--- config.mk ---
export PLATFORM = ihp-sg13g2
export DESIGN_NAME = array_max_scanner
export DESIGN_NICKNAME = d
export VERILOG_FILES = /design/src/rtl/array_max_scanner_pkg.sv /design/src/rtl/array_max_scanner_cmp.sv /design/src/rtl/array_max_scanner.sv
export SDC_FILE = /design/constraint.sdc
export NUM_CORES = 1
export LEC_CHECK = 0
export BUFFER_PORTS_ARGS = -buffer_cell sg13g2_buf_2
export CAP_MARGIN = 40
export CORE_ASPECT_RATIO = 1.5
export CORE_MARGIN = 25
export CORE_UTILIZATION = 52
export DETAILED_ROUTE_END_ITERATION = 12
export PLACE_DENSITY_LB_ADDON = 0.08
export SYNTH_ARGS = -nofsm -noshare
export SYNTH_HDL_FRONTEND = slang
export SYNTH_HIERARCHICAL = 1
export SYNTH_SLANG_ARGS = --single-unit
--- constraint.sdc ---
create_clock -name clk -period 2.6 [get_ports clk]
set_input_delay 0.65 -clock clk [delete_from_list [all_inputs] [get_ports clk]]
set_output_delay 0.65 -clock clk [all_outputs]
set_load 0.005 [all_outputs]
--- src/rtl/array_max_scanner_pkg.sv ---
// array_max_scanner_pkg
//   Constants shared between the max scanner, the 4096x16 data memory and the
//   multi-cycle datapath, plus the scanner FSM state encoding.
package array_max_scanner_pkg;

    localparam int MEM_ADDR_W = 12;
    localparam int MEM_DATA_W = 16;

    localparam logic [MEM_ADDR_W-1:0] DEF_MAX_ADDR = 12'd200;
    localparam logic [MEM_ADDR_W-1:0] DEF_IDX_ADDR = 12'd204;

    typedef enum logic [2:0] {
        ST_IDLE   = 3'd0,
        ST_SCAN   = 3'd1,
        ST_WR_MAX = 3'd2,
        ST_WR_IDX = 3'd3,
        ST_FIN    = 3'd4
    } state_t;

endpackage

--- src/rtl/array_max_scanner_cmp.sv ---
// max_compare_reg
//   Running signed maximum and its element index.
//   Ports:
//     clk, rst      clock, asynchronous active-low reset
//     clear         zero both registers (empty scan)
//     sample        a new element is presented this cycle
//     first         element is the first of the scan; loads unconditionally
//     data          element value (two's complement)
//     index         element index, zero-extended into max_index
//     max           current maximum
//     max_index     index of the current maximum
module max_compare_reg
    import array_max_scanner_pkg::*;
#(
    parameter int DATA_W = MEM_DATA_W,
    parameter int IDX_W  = MEM_ADDR_W
) (
    input  logic              clk,
    input  logic              rst,
    input  logic              clear,
    input  logic              sample,
    input  logic              first,
    input  logic [DATA_W-1:0] data,
    input  logic [IDX_W-1:0]  index,
    output logic [DATA_W-1:0] max,
    output logic [DATA_W-1:0] max_index
);

    // Strict greater-than: equal values keep the earliest index.
    logic take;
    assign take = sample && (first || ($signed(data) > $signed(max)));

    always_ff @(posedge clk or negedge rst) begin
        if (!rst) begin
            max       <= '0;
            max_index <= '0;
        end else if (clear) begin
            max       <= '0;
            max_index <= '0;
        end else if (take) begin
            max       <= data;
            max_index <= DATA_W'(index);
        end
    end

endmodule

--- src/rtl/array_max_scanner.sv ---
// array_max_scanner
//   Bus master on the single-port data memory: reads count words from base,
//   finds the signed maximum and its index, writes both to the result slots
//   and pulses done.
//   Ports:
//     clk, rst      clock, asynchronous active-low reset
//     start         request, honoured only in IDLE
//     base, count   scan window, latched on accepted start
//     address, Memread, Memwrite, write_data, read_data   memory bus
//     busy          scan in progress (through the done cycle)
//     done          single-cycle completion pulse
//     max, max_index  results, held until the next accepted start
//
//   state     | meaning
//   ST_IDLE   | waiting for start, bus quiet
//   ST_SCAN   | reading element base+i, one per cycle
//   ST_WR_MAX | writing max to MAX_ADDR
//   ST_WR_IDX | writing max_index to IDX_ADDR
//   ST_FIN    | done pulse, back to IDLE
module array_max_scanner
    import array_max_scanner_pkg::*;
#(
    parameter int                ADDR_W   = MEM_ADDR_W,
    parameter int                DATA_W   = MEM_DATA_W,
    parameter logic [ADDR_W-1:0] MAX_ADDR = DEF_MAX_ADDR,
    parameter logic [ADDR_W-1:0] IDX_ADDR = DEF_IDX_ADDR
) (
    input  logic              clk,
    input  logic              rst,
    input  logic              start,
    input  logic [ADDR_W-1:0] base,
    input  logic [ADDR_W-1:0] count,
    output logic [ADDR_W-1:0] address,
    output logic              Memread,
    output logic              Memwrite,
    output logic [DATA_W-1:0] write_data,
    input  logic [DATA_W-1:0] read_data,
    output logic              busy,
    output logic              done,
    output logic [DATA_W-1:0] max,
    output logic [DATA_W-1:0] max_index
);

    state_t            state, state_nxt;
    logic [ADDR_W-1:0] base_q, count_q, idx_q;
    logic              accept, last;

    assign accept = (state == ST_IDLE) && start;
    // count_q is nonzero whenever SCAN is entered, so count_q-1 never wraps there.
    assign last   = (idx_q == count_q - ADDR_W'(1));

    always_ff @(posedge clk or negedge rst) begin
        if (!rst) state <= ST_IDLE;
        else      state <= state_nxt;
    end

    always_ff @(posedge clk or negedge rst) begin
        if (!rst) begin
            base_q  <= '0;
            count_q <= '0;
            idx_q   <= '0;
        end else if (accept) begin
            base_q  <= base;
            count_q <= count;
            idx_q   <= '0;
        end else if (state == ST_SCAN && !last) begin
            idx_q   <= idx_q + ADDR_W'(1);
        end
    end

    max_compare_reg #(
        .DATA_W (DATA_W),
        .IDX_W  (ADDR_W)
    ) u_cmp (
        .clk       (clk),
        .rst       (rst),
        .clear     (accept && (count == '0)),
        .sample    (state == ST_SCAN),
        .first     (idx_q == '0),
        .data      (read_data),
        .index     (idx_q),
        .max       (max),
        .max_index (max_index)
    );

    always_comb begin
        state_nxt  = state;
        address    = '0;
        Memread    = 1'b0;
        Memwrite   = 1'b0;
        write_data = '0;
        busy       = (state != ST_IDLE);
        done       = (state == ST_FIN);
        case (state)
            ST_IDLE: begin
                if (start) state_nxt = (count == '0) ? ST_FIN : ST_SCAN;
            end
            ST_SCAN: begin
                address = base_q + idx_q;
                Memread = 1'b1;
                if (last) state_nxt = ST_WR_MAX;
            end
            ST_WR_MAX: begin
                address    = MAX_ADDR;
                write_data = max;
                Memwrite   = 1'b1;
                state_nxt  = ST_WR_IDX;
            end
            ST_WR_IDX: begin
                address    = IDX_ADDR;
                write_data = max_index;
                Memwrite   = 1'b1;
                state_nxt  = ST_FIN;
            end
            ST_FIN:  state_nxt = ST_IDLE;
            default: state_nxt = ST_IDLE;
        endcase
    end

endmodule

Yosys cells after proc, flatten, opt, wreduce, memory -nomap -nowiden

Cells that the tools add are included.

Logic and storage cells: 45
Output and inout port bits: 64
Register bits after elaboration: 71

Equality and inequality tests: 7
Add/subtract/negate cells: 3
Order comparisons: 1
Reductions and logical operators: 14
Mux-type cells: 14

Operators by type and width:

| kind                  | count |
|---|---|
| $mux 16               | 4 |
| $pmux 12 s3           | 1 |
| $pmux 16 s2           | 1 |
| $logic_not 12->1      | 2 |
| $mux 12               | 2 |
| $gt 16x16->1          | 1 |
| $add 12x1->12 const B | 1 |
| $add 12x12->12        | 1 |
| $eq 12x12->1          | 1 |
| $pmux 3 s4            | 1 |
| $sub 12x1->12 const B | 1 |
| $mux 3                | 3 |
| $eq 3x2->1 const B    | 2 |
| $logic_and 1x1->1     | 4 |
| $ne 2x2->1 const B    | 2 |
| $reduce_bool 2->1     | 2 |
| $eq 3x1->1 const B    | 1 |
| $eq 3x3->1 const B    | 1 |
| $logic_not 3->1       | 1 |
| $reduce_bool 3->1     | 1 |
| $mux 1                | 2 |
| $reduce_and 2->1      | 1 |
| $reduce_or 2->1       | 1 |
| $logic_not 1->1       | 1 |
| $logic_or 1x1->1      | 1 |

Depth between registers and ports, before layout

Gate-level depths: netlist of the first run.

Word-level depth: 6
Depth in mapped cells: 11
Mapped depth without buffers: 9

Cells and area by module

Netlist of the first run, hierarchy kept.

By module, submodules not included:

| module            | times used | area an instance (sq um) | cells an instance | seq. area each (sq um) |
|---|---|---|---|---|
| array_max_scanner | 1          | 5613.6                   | 393               | 1910.6 |
| max_compare_reg   | 1          | 3227.7                   | 192               | 1371.7 |

Least setup slack after synthesis of the first run

OpenSTA, ideal clock, no wires.

Path type: register to output
Start point: register idx_q[1]
End point: output address[11]
Setup slack: 0.483 ns
Data required time: 1.950 ns
Buffers on the path: 2
Data arrival time: 1.467 ns
Stages on the path, launching flop included: 12
Cell sequence: dfrbpq_1 buf_8 a22oi_1 or4_1 nand3_1 and2_1 nor4_2 nor3_1 or4_1 buf_1 or4_1 nand4_1

Cells in the longest elaborated chain, start to end: 2

Ends and longest elaborated chain:

| what                     | RTL line                | text |
|---|---|---|
| start: declaration       | array_max_scanner.sv:45 | `logic [ADDR_W-1:0] base_q, count_q, idx_q;` |
| start signal: assignment | array_max_scanner.sv:67 | `idx_q <= idx_q + ADDR_W'(1);` |
| $add 12x12->12           | array_max_scanner.sv:99 | `address = base_q + idx_q;` |
| $pmux 12 s3              | array_max_scanner.sv:94 | `case (state)` |
| end: declaration         | array_max_scanner.sv:33 | `output logic [ADDR_W-1:0] address,` |

Every way passes these cells.

Worst setup path in the final report of the first run

Start point: register base_q[0]
End point: output address[11]

Cells in the longest elaborated chain, start to end: 2

Ends and longest elaborated chain:

| what                     | RTL line                | text |
|---|---|---|
| start: declaration       | array_max_scanner.sv:45 |  |
| start signal: assignment | array_max_scanner.sv:63 | `base_q <= base;` |
| $add 12x12->12           | array_max_scanner.sv:99 |  |
| $pmux 12 s3              | array_max_scanner.sv:94 |  |

Every way passes these cells.

==> results_tabular.tex, run 1 <==
\begin{tabular}{lr}
\hline
Metric & Value \\
\hline
\multicolumn{2}{l}{\textbf{Outcome}} \\
Run status & finished with violations \\
Failing checks & fanout limit, setup timing \\
\multicolumn{2}{l}{\textbf{Die}} \\
Tapcells inserted & 0 \\
Core outline area & 16,400 um\^{}2 \\
Die Span X & 156 um \\
Floorplan die height & 210 um \\
Site row count & 41 \\
Initial standard-cell utilization of the core & 54.0\% \\
Area of the die & 32,800 um\^{}2 \\
I/O pin count & 107 \\
\multicolumn{2}{l}{\textbf{Final layout}} \\
Area added between synthesis and finish & 21.3\% \\
Layout cell share with drive strength beyond 1 & 21.1\% \\
Antenna fix cells & 0 \\
Multi-input logic area & 4910 um\^{}2 \\
Filler Cells Inserted & 841 \\
Post-layout instance area & 10,700 um\^{}2 \\
Storage cell area & 3290 um\^{}2 \\
Layout net count & 785 \\
\multicolumn{2}{l}{\textbf{Timing}} \\
Worst setup skew after layout & 0.00751 ns \\
Final critical-path share of the clock period & 101\% \\
Number of endpoints with negative hold slack in the final report & 0 \\
Transition time of the tightest slew-check pin & 0.327 ns \\
Fmax & 381 MHz \\
Number of max-fanout violations in the final report & 1 \\
Final max-slew violation count & 0 \\
Aggregate negative setup slack & -0.0424 ns \\
Minimum clock period & 2.63 ns \\
Headroom to the max-slew limit & 87.0\% \\
RSZ-0062 raised after global routing & yes \\
Worst-case setup margin in the final layout & -0.0281 ns \\
Total of endpoints with negative setup slack in the final report & 2 \\
Post-route worst hold slack & 0.323 ns \\
\multicolumn{2}{l}{\textbf{Critical path}} \\
Crit path capture type & output port \\
CP cell instances & a22oi\_1 > buf\_2 > buf\_1 > or2\_1 > a221oi\_1 > o21ai\_1 > nand2\_2 > nand4\_1 > nand3\_1 > a221oi\_1 > nand4\_1 > buf\_2 \\
Worst stage delay on the critical path & 0.25 ns \\
Signal arrival time at the worst endpoint & 1.98 ns \\
Nature of the critical path startpoint & register \\
Slowest cell on the critical path & sg13g2\_o21ai\_1 \\
Kind of critical path & reg -> out \\
Critical-path maximum fanout & 4 \\
Required arrival time at the worst endpoint & 1.95 ns \\
\multicolumn{2}{l}{\textbf{CTS}} \\
Clk sinks & 67 \\
TritonCTS clock tree & done \\
Clock-pin transition on the worst setup and hold timing paths & 0.03 ns \\
\# H-tree levels & 4 \\
Worst-skew pair later-pin latency & 0.30 ns \\
Maximum buffer depth of the clock tree & 2 \\
Number of buffers inserted during clock tree synthesis & 17 \\
Clock root buffer & sg13g2\_buf\_8 \\
CTS Hold Buffers Added & 0 \\
\multicolumn{2}{l}{\textbf{Power}} \\
Sum of internal, switching and leakage power & 5990 uW \\
Switching Share & 29.9\% \\
Worst voltage drop across the vdd grid & 9.64 mV \\
Portion of total power attributed to sequential cells & 38.2\% \\
Proportion of power drawn by combinational gates & 39.8\% \\
Part of the power in the clock network & 22.1\% \\
Power spent charging and discharging nets & 1790 uW \\
Pleak & 0.424 uW \\
Pwr/cell area & 559 nW/um\^{}2 \\
Internal power & 4200 uW \\
\multicolumn{2}{l}{\textbf{GRT}} \\
GRT Residual Overflow & 0 \\
Maximum number of pins on one net before global-route repair & 17 \\
Antenna violations before repair & 0 \\
Overall Global Routing Usage & 8.36\% \\
Via count of the first global-routing pass & 4,415 \\
Global-route wire length before repair & 30.5 mm \\
\multicolumn{2}{l}{\textbf{Placement}} \\
Port Buf Inserts & 102 \\
GPL Wtd Cong & 0.551 \\
Placed wire-length estimate after detailed placement & 15.7 mm \\
Cell area after placement & 9620 um\^{}2 \\
\multicolumn{2}{l}{\textbf{Synth}} \\
Simple-gate portion of the synthesized area & 27.9\% \\
Summed instance area of the synthesized netlist & 8840 um\^{}2 \\
Largest cells by area after synthesis & sg13g2\_dfrbpq\_1 37\%, sg13g2\_mux2\_1 9.4\%, sg13g2\_xnor2\_1 6.6\%, sg13g2\_nor2b\_1 5.4\%, sg13g2\_nor2\_1 4.9\% \\
Yosys top cell area share & 37.1\% \\
Main combinational cell family by area after synthesis & simple AND/OR/NAND/NOR gates \\
Part of the Yosys area used for sequential elements & 37.1\% \\
Leading post-synthesis cells by instance count & 67 x sg13g2\_dfrbpq\_1, 60 x sg13g2\_nor2\_1, 56 x sg13g2\_nand2\_1 \\
Most frequently used flop master after synthesis & sg13g2\_dfrbpq\_1 \\
Largest area contributor in the synthesized netlist & sg13g2\_dfrbpq\_1 \\
Area share of xor/xnor cells in the synthesized design & 7.88\% \\
Post-synthesis sequential element count & 67 \\
Count of cell types in the netlist & 37 \\
Mux contribution to synthesized area & 11.0\% \\
Share of the synthesized area in compound gates (AO/OA/AOI/OAI) & 8.21\% \\
Leading cell type by number of instances after synthesis & sg13g2\_dfrbpq\_1 \\
Number of synthesis warnings & 4 \\
Avg Synthesized Cell Area & 15.1 um\^{}2 \\
Number of cells produced by synthesis & 585 \\
\multicolumn{2}{l}{\textbf{Route}} \\
Metal3 WL & 8.18 mm \\
Sum of routed wire length over all layers & 20.0 mm \\
Average routed wire per standard cell & 26.6 um \\
Sum of routed wire segments on Metal2 & 10.9 mm \\
Number of iterations in the first detailed-routing pass & 5 \\
Total number of vias & 4,553 \\
Length of routed Metal4 wiring & 895 um \\
Final routed DRC violation total & 0 \\
Routed via count divided by cell count & 6.05 \\
Detailed router's first-iteration violation count & 280 \\
Number of routed nets with antenna violations & 0 \\
\multicolumn{2}{l}{\textbf{Run}} \\
Maxcap violations & 0 \\
\multicolumn{2}{l}{\textbf{Worst hold path}} \\
Type of the most critical hold path & reg -> reg \\
\hline
\end{tabular}
path summary, 6_finish.rpt:
check                                       start                        endpoint  slack, ns  cells after the start
max                         base_q[0]$_DFFE_PN0P_                     address[11]      -0.03                     12
min                        base_q[11]$_DFFE_PN0P_          base_q[11]$_DFFE_PN0P_       0.32                      1
max reg2reg                  idx_q[1]$_DFFE_PN0P_           idx_q[11]$_DFFE_PN0P_       0.54                     11
min reg2reg                base_q[11]$_DFFE_PN0P_          base_q[11]$_DFFE_PN0P_       0.32                      1
max in group asynchronous                     rst  u_cmp/max_index[4]$_DFFE_PN0P_       1.50                      3
min in group asynchronous                     rst          count_q[5]$_DFFE_PN0P_       0.59                      1
per-stage QoR:
stage	instances	setup WS [ns]	utilization, %
floorplan	588	0.483	-
detailed placement	699	0.180	58.8
CTS	750	0.00382	65.3
global placement	699	0.252	58.8
global route	753	-0.188	65.5
finish	753	-0.0281	65.5
cells in the final DEF, fill, tap and decap left out, types with 8 or more instances in the layout:
master           netlist  final
sg13g2_inv_1          22     35
sg13g2_nor4_1         10      8
sg13g2_nor3_1         12     12
sg13g2_nor2_1         60     56
sg13g2_buf_16          3     16
sg13g2_nor2b_1        53     53
sg13g2_mux2_1         46     46
sg13g2_xor2_1          8      8
sg13g2_nand4_1        11     11
sg13g2_a21oi_1        31     30
sg13g2_buf_1          29     71
sg13g2_nand2_1        56     55
sg13g2_o21ai_1        25     25
sg13g2_nand2b_1       14     14
sg13g2_a221oi_1        8      8
sg13g2_buf_2           3    107
sg13g2_xnor2_1        40     40
sg13g2_and2_1         16     15
sg13g2_or4_1           8      8
sg13g2_dfrbpq_1       67     60
cells by family (layout without fill, tap and decap cells):
logic type,count (synthesis),count (layout)
compound gates,73,73
xor+xnor,48,48
buf+inv,68,233
flops,67,67
mux,53,53
other cells,1,4
simple gates,275,275
repair_timing:
action,in CTS,in global routing
resized for setup,19,3
pin swaps,10,14
setup buffers,21,9
endpoints found under the setup margin,2,5
critical path, delay by kind of cell, from the launching register on:
family                 cells  cell delay, ns
DFF                        1            0.19
buffers and inverters      3            0.31
and+or+nand+nor            5            0.51
AOI/OAI and AO/OA          4            0.68
power groups by stage:
stage	combinational [uW]	clock [uW]	sequential (uW)
4_1_cts	2370	1340	2290
3_5_place_dp	2230	0	2300
3_3_place_gp	2200	0	2280
6_report	2380	1320	2290
5_1_grt	2640	1390	2340
2_1_floorplan	1780	0	2180
cell type report:
cell class | instances | area share, %
Multi-Input combinational cell | 449 | 45.8
Inverter | 22 | 1.12
Clock inverter | 13 | 0.660
Sequential cell | 67 | 30.7
Clock buffer | 17 | 6.99
Timing Repair Buffer | 181 | 14.4
Tie cell | 4 | 0.271
per-layer routing:
layer   global-route usage [%]  vias up  share of wire (%)
Metal1                       -     2343                  -
Metal2                    22.4     2045                 54
Metal3                    12.0      162                 41
Metal4                   0.136        3                4.5
Metal5                       0        -               0.12
sequential cells by signal (all words and copies together) (netlist names):
register	count
u_cmp/max_index	12
count_q	12
u_cmp/max	16
base_q	12
state	3
idx_q	12
No activity file was read; power rests on OpenSTA's default activity.
==> run 2: changes to the inputs <==
Settings changed: CORE_UTILIZATION 52 to 33, CTS_BUF_LIST set to sg13g2_buf_2 sg13g2_buf_4 sg13g2_buf_8.
==> run 2 against run 1 <==
  * The run ends with fanout limit unresolved
  * Fmax rose by 4.3%
  * Die area rose by 40%
  * First-iteration DRC count fell by 27%
  * Sequential cell count did not move
  * Critical path type unchanged
  * Largest cell class unchanged
  * Largest power group unchanged
==> results_tabular.tex, run 2 (synthesized netlist as in run 1, its figures left out) <==
\begin{tabular}{lr}
\hline
Metric & Value \\
\hline
\multicolumn{2}{l}{\textbf{CTS}} \\
Number of buffers inserted during clock tree synthesis & 17 \\
Clk sinks & 67 \\
TritonCTS clock tree & done \\
Worst-skew pair later-pin latency & 0.23 ns \\
Clock root buffer & sg13g2\_buf\_8 \\
\# H-tree levels & 4 \\
Clock-pin transition on the worst setup and hold timing paths & 0.03 ns \\
Maximum buffer depth of the clock tree & 2 \\
\multicolumn{2}{l}{\textbf{Die}} \\
Core outline area & 26,100 um\^{}2 \\
Floorplan die height & 250 um \\
Die Span X & 184 um \\
Tapcells inserted & 0 \\
Area of the die & 46,000 um\^{}2 \\
Initial standard-cell utilization of the core & 33.8\% \\
I/O pin count & 107 \\
Site row count & 52 \\
\multicolumn{2}{l}{\textbf{Critical path}} \\
Nature of the critical path startpoint & register \\
Critical-path maximum fanout & 5 \\
Crit path capture type & output port \\
Signal arrival time at the worst endpoint & 1.87 ns \\
Kind of critical path & reg -> out \\
Required arrival time at the worst endpoint & 1.95 ns \\
\multicolumn{2}{l}{\textbf{GRT}} \\
Global-route wire length before repair & 32.1 mm \\
Antenna violations before repair & 0 \\
Metal3 Usage GRT & 9.99\% \\
Global routing Metal4 resource utilization & 0.313\% \\
Maximum number of pins on one net before global-route repair & 17 \\
Overall Global Routing Usage & 6.30\% \\
Most used routing layer in global routing & Metal2 \\
Metal2 Usage GRT & 15.6\% \\
Via count of the first global-routing pass & 4,410 \\
GRT Residual Overflow & 0 \\
\multicolumn{2}{l}{\textbf{Timing}} \\
RSZ-0062 raised after global routing & yes \\
Transition time of the tightest slew-check pin & 0.352 ns \\
Total of endpoints with negative setup slack in the final report & 0 \\
Fmax & 397 MHz \\
Number of max-fanout violations in the final report & 1 \\
Post-route worst hold slack & 0.328 ns \\
Minimum clock period & 2.52 ns \\
Headroom to the max-slew limit & 86.0\% \\
Worst setup skew after layout & 0.00583 ns \\
Final critical-path share of the clock period & 96.9\% \\
Number of endpoints with negative hold slack in the final report & 0 \\
Final max-slew violation count & 0 \\
Aggregate negative setup slack & 0 ns \\
\multicolumn{2}{l}{\textbf{Run}} \\
Maxcap violations & 0 \\
\multicolumn{2}{l}{\textbf{Placement}} \\
Port Buf Inserts & 102 \\
Placed wire-length estimate after detailed placement & 17.4 mm \\
Total instance count after detailed placement & 697 \\
GPL Wtd Cong & 0.568 \\
\multicolumn{2}{l}{\textbf{Final layout}} \\
Antenna fix cells & 0 \\
Area added between synthesis and finish & 16.7\% \\
Register with the most flip-flops & u\_cmp/max \\
Most common cell after layout, fill and taps aside & sg13g2\_buf\_2 \\
Number of flip-flops in the largest register & 16 \\
Layout net count & 776 \\
Commonest cells after routing, fill and taps aside & 114 x sg13g2\_buf\_2, 60 x sg13g2\_dfrbpq\_1, 57 x sg13g2\_nor2\_1, 55 x sg13g2\_nand2\_1, 54 x sg13g2\_buf\_1 \\
Filler-free cell count of the finished design & 744 \\
Layout cell share with drive strength beyond 1 & 22.3\% \\
\multicolumn{2}{l}{\textbf{Route}} \\
Length of routed Metal4 wiring & 608 um \\
Number of iterations in the first detailed-routing pass & 4 \\
Detailed router's first-iteration violation count & 205 \\
Total number of vias & 4,316 \\
Routed via count divided by cell count & 5.80 \\
Metal3 WL & 9.74 mm \\
Average routed wire per standard cell & 29.2 um \\
Number of routed nets with antenna violations & 0 \\
Sum of routed wire length over all layers & 21.7 mm \\
Final routed DRC violation total & 0 \\
Sum of routed wire segments on Metal2 & 11.4 mm \\
\multicolumn{2}{l}{\textbf{Power}} \\
Worst voltage drop across the vdd grid & 4.97 mV \\
Pwr/cell area & 529 nW/um\^{}2 \\
Pleak & 1.03 uW \\
\multicolumn{2}{l}{\textbf{Outcome}} \\
Run status & finished with violations \\
Failing checks & fanout limit \\
\multicolumn{2}{l}{\textbf{Worst hold path}} \\
Type of the most critical hold path & reg -> reg \\
\hline
\end{tabular}
## run 2: cell types whose count changed in the layout (fill, tap and decap cells not counted), sizes merged
| cell | before | now |
|---|---|---|
| buf | 198 | 189 |
## run 2: through the flow
step           total power [uW]  worst slack, ns  instance area [um^2]  utilization, %
4_1_cts                    5420         0.000915                 10100            38.7
3_5_place_dp               4580            0.188                  9630            36.8
6_report                   5450           0.0799                 10300            39.5
5_1_grt                    5840          -0.0778                 10300            39.5
2_1_floorplan              3960            0.483                  8860               -
3_3_place_gp               4550            0.228                  9630            36.8
## run 2: area by class of cell
class | instances | area, um^2
clock buffers | 17 | 401
flip-flops and latches | 67 | 3290
tie cells | 4 | 29.0
clock inverters | 13 | 70.8
multi-input cells | 449 | 4910
fillers | 1728 | 15800
repair buffers | 172 | 1490
inverters | 22 | 120
## run 2: worst max-delay path, stage by stage (launching register included)
cell,delay [ns]
sg13g2_dfrbpq_2,0.19
sg13g2_a22oi_1,0.17
sg13g2_or4_1,0.16
sg13g2_buf_1,0.08
sg13g2_nand4_1,0.11
sg13g2_o21ai_1,0.12
sg13g2_buf_4,0.13
sg13g2_nor3_1,0.05
sg13g2_or4_1,0.27
sg13g2_or4_1,0.23
sg13g2_nand4_1,0.05
sg13g2_buf_2,0.08
## run 2: power breakdown
part / internal (uW) / switching, uW
sequential: 1980 / 316
combinational: 1270 / 1070
clock: 490 / 326
## run 2: timing repair
action | in CTS | in global routing
setup endpoints to repair | 2 | 3
setup buffers | 1 | 16
hold buffers | 0 | 0
resized for setup | 1 | 19
pin swaps | 2 | 16
## run 2: path summary, 6_finish.rpt
check / start / cells past startpoint / slack, ns / endpoint
setup / recovery: idx_q[1]$_DFFE_PN0P_ / 11 / 0.08 / address[11]
hold / removal: base_q[11]$_DFFE_PN0P_ / 1 / 0.33 / base_q[11]$_DFFE_PN0P_
setup reg to reg: count_q[1]$_DFFE_PN0P_ / 9 / 0.54 / idx_q[11]$_DFFE_PN0P_
hold reg to reg: base_q[11]$_DFFE_PN0P_ / 1 / 0.33 / base_q[11]$_DFFE_PN0P_
max in group asynchronous: rst / 4 / 1.33 / u_cmp/max[3]$_DFFE_PN0P_
min in group asynchronous: rst / 1 / 0.64 / idx_q[10]$_DFFE_PN0P_
## run 2: per-layer routing
layer | vias to the layer above | part of all wire [%]
Metal1 | 2313 | -
Metal2 | 1918 | 52
Metal3 | 85 | 45
Metal4 | 0 | 2.8
Metal5 | - | 0
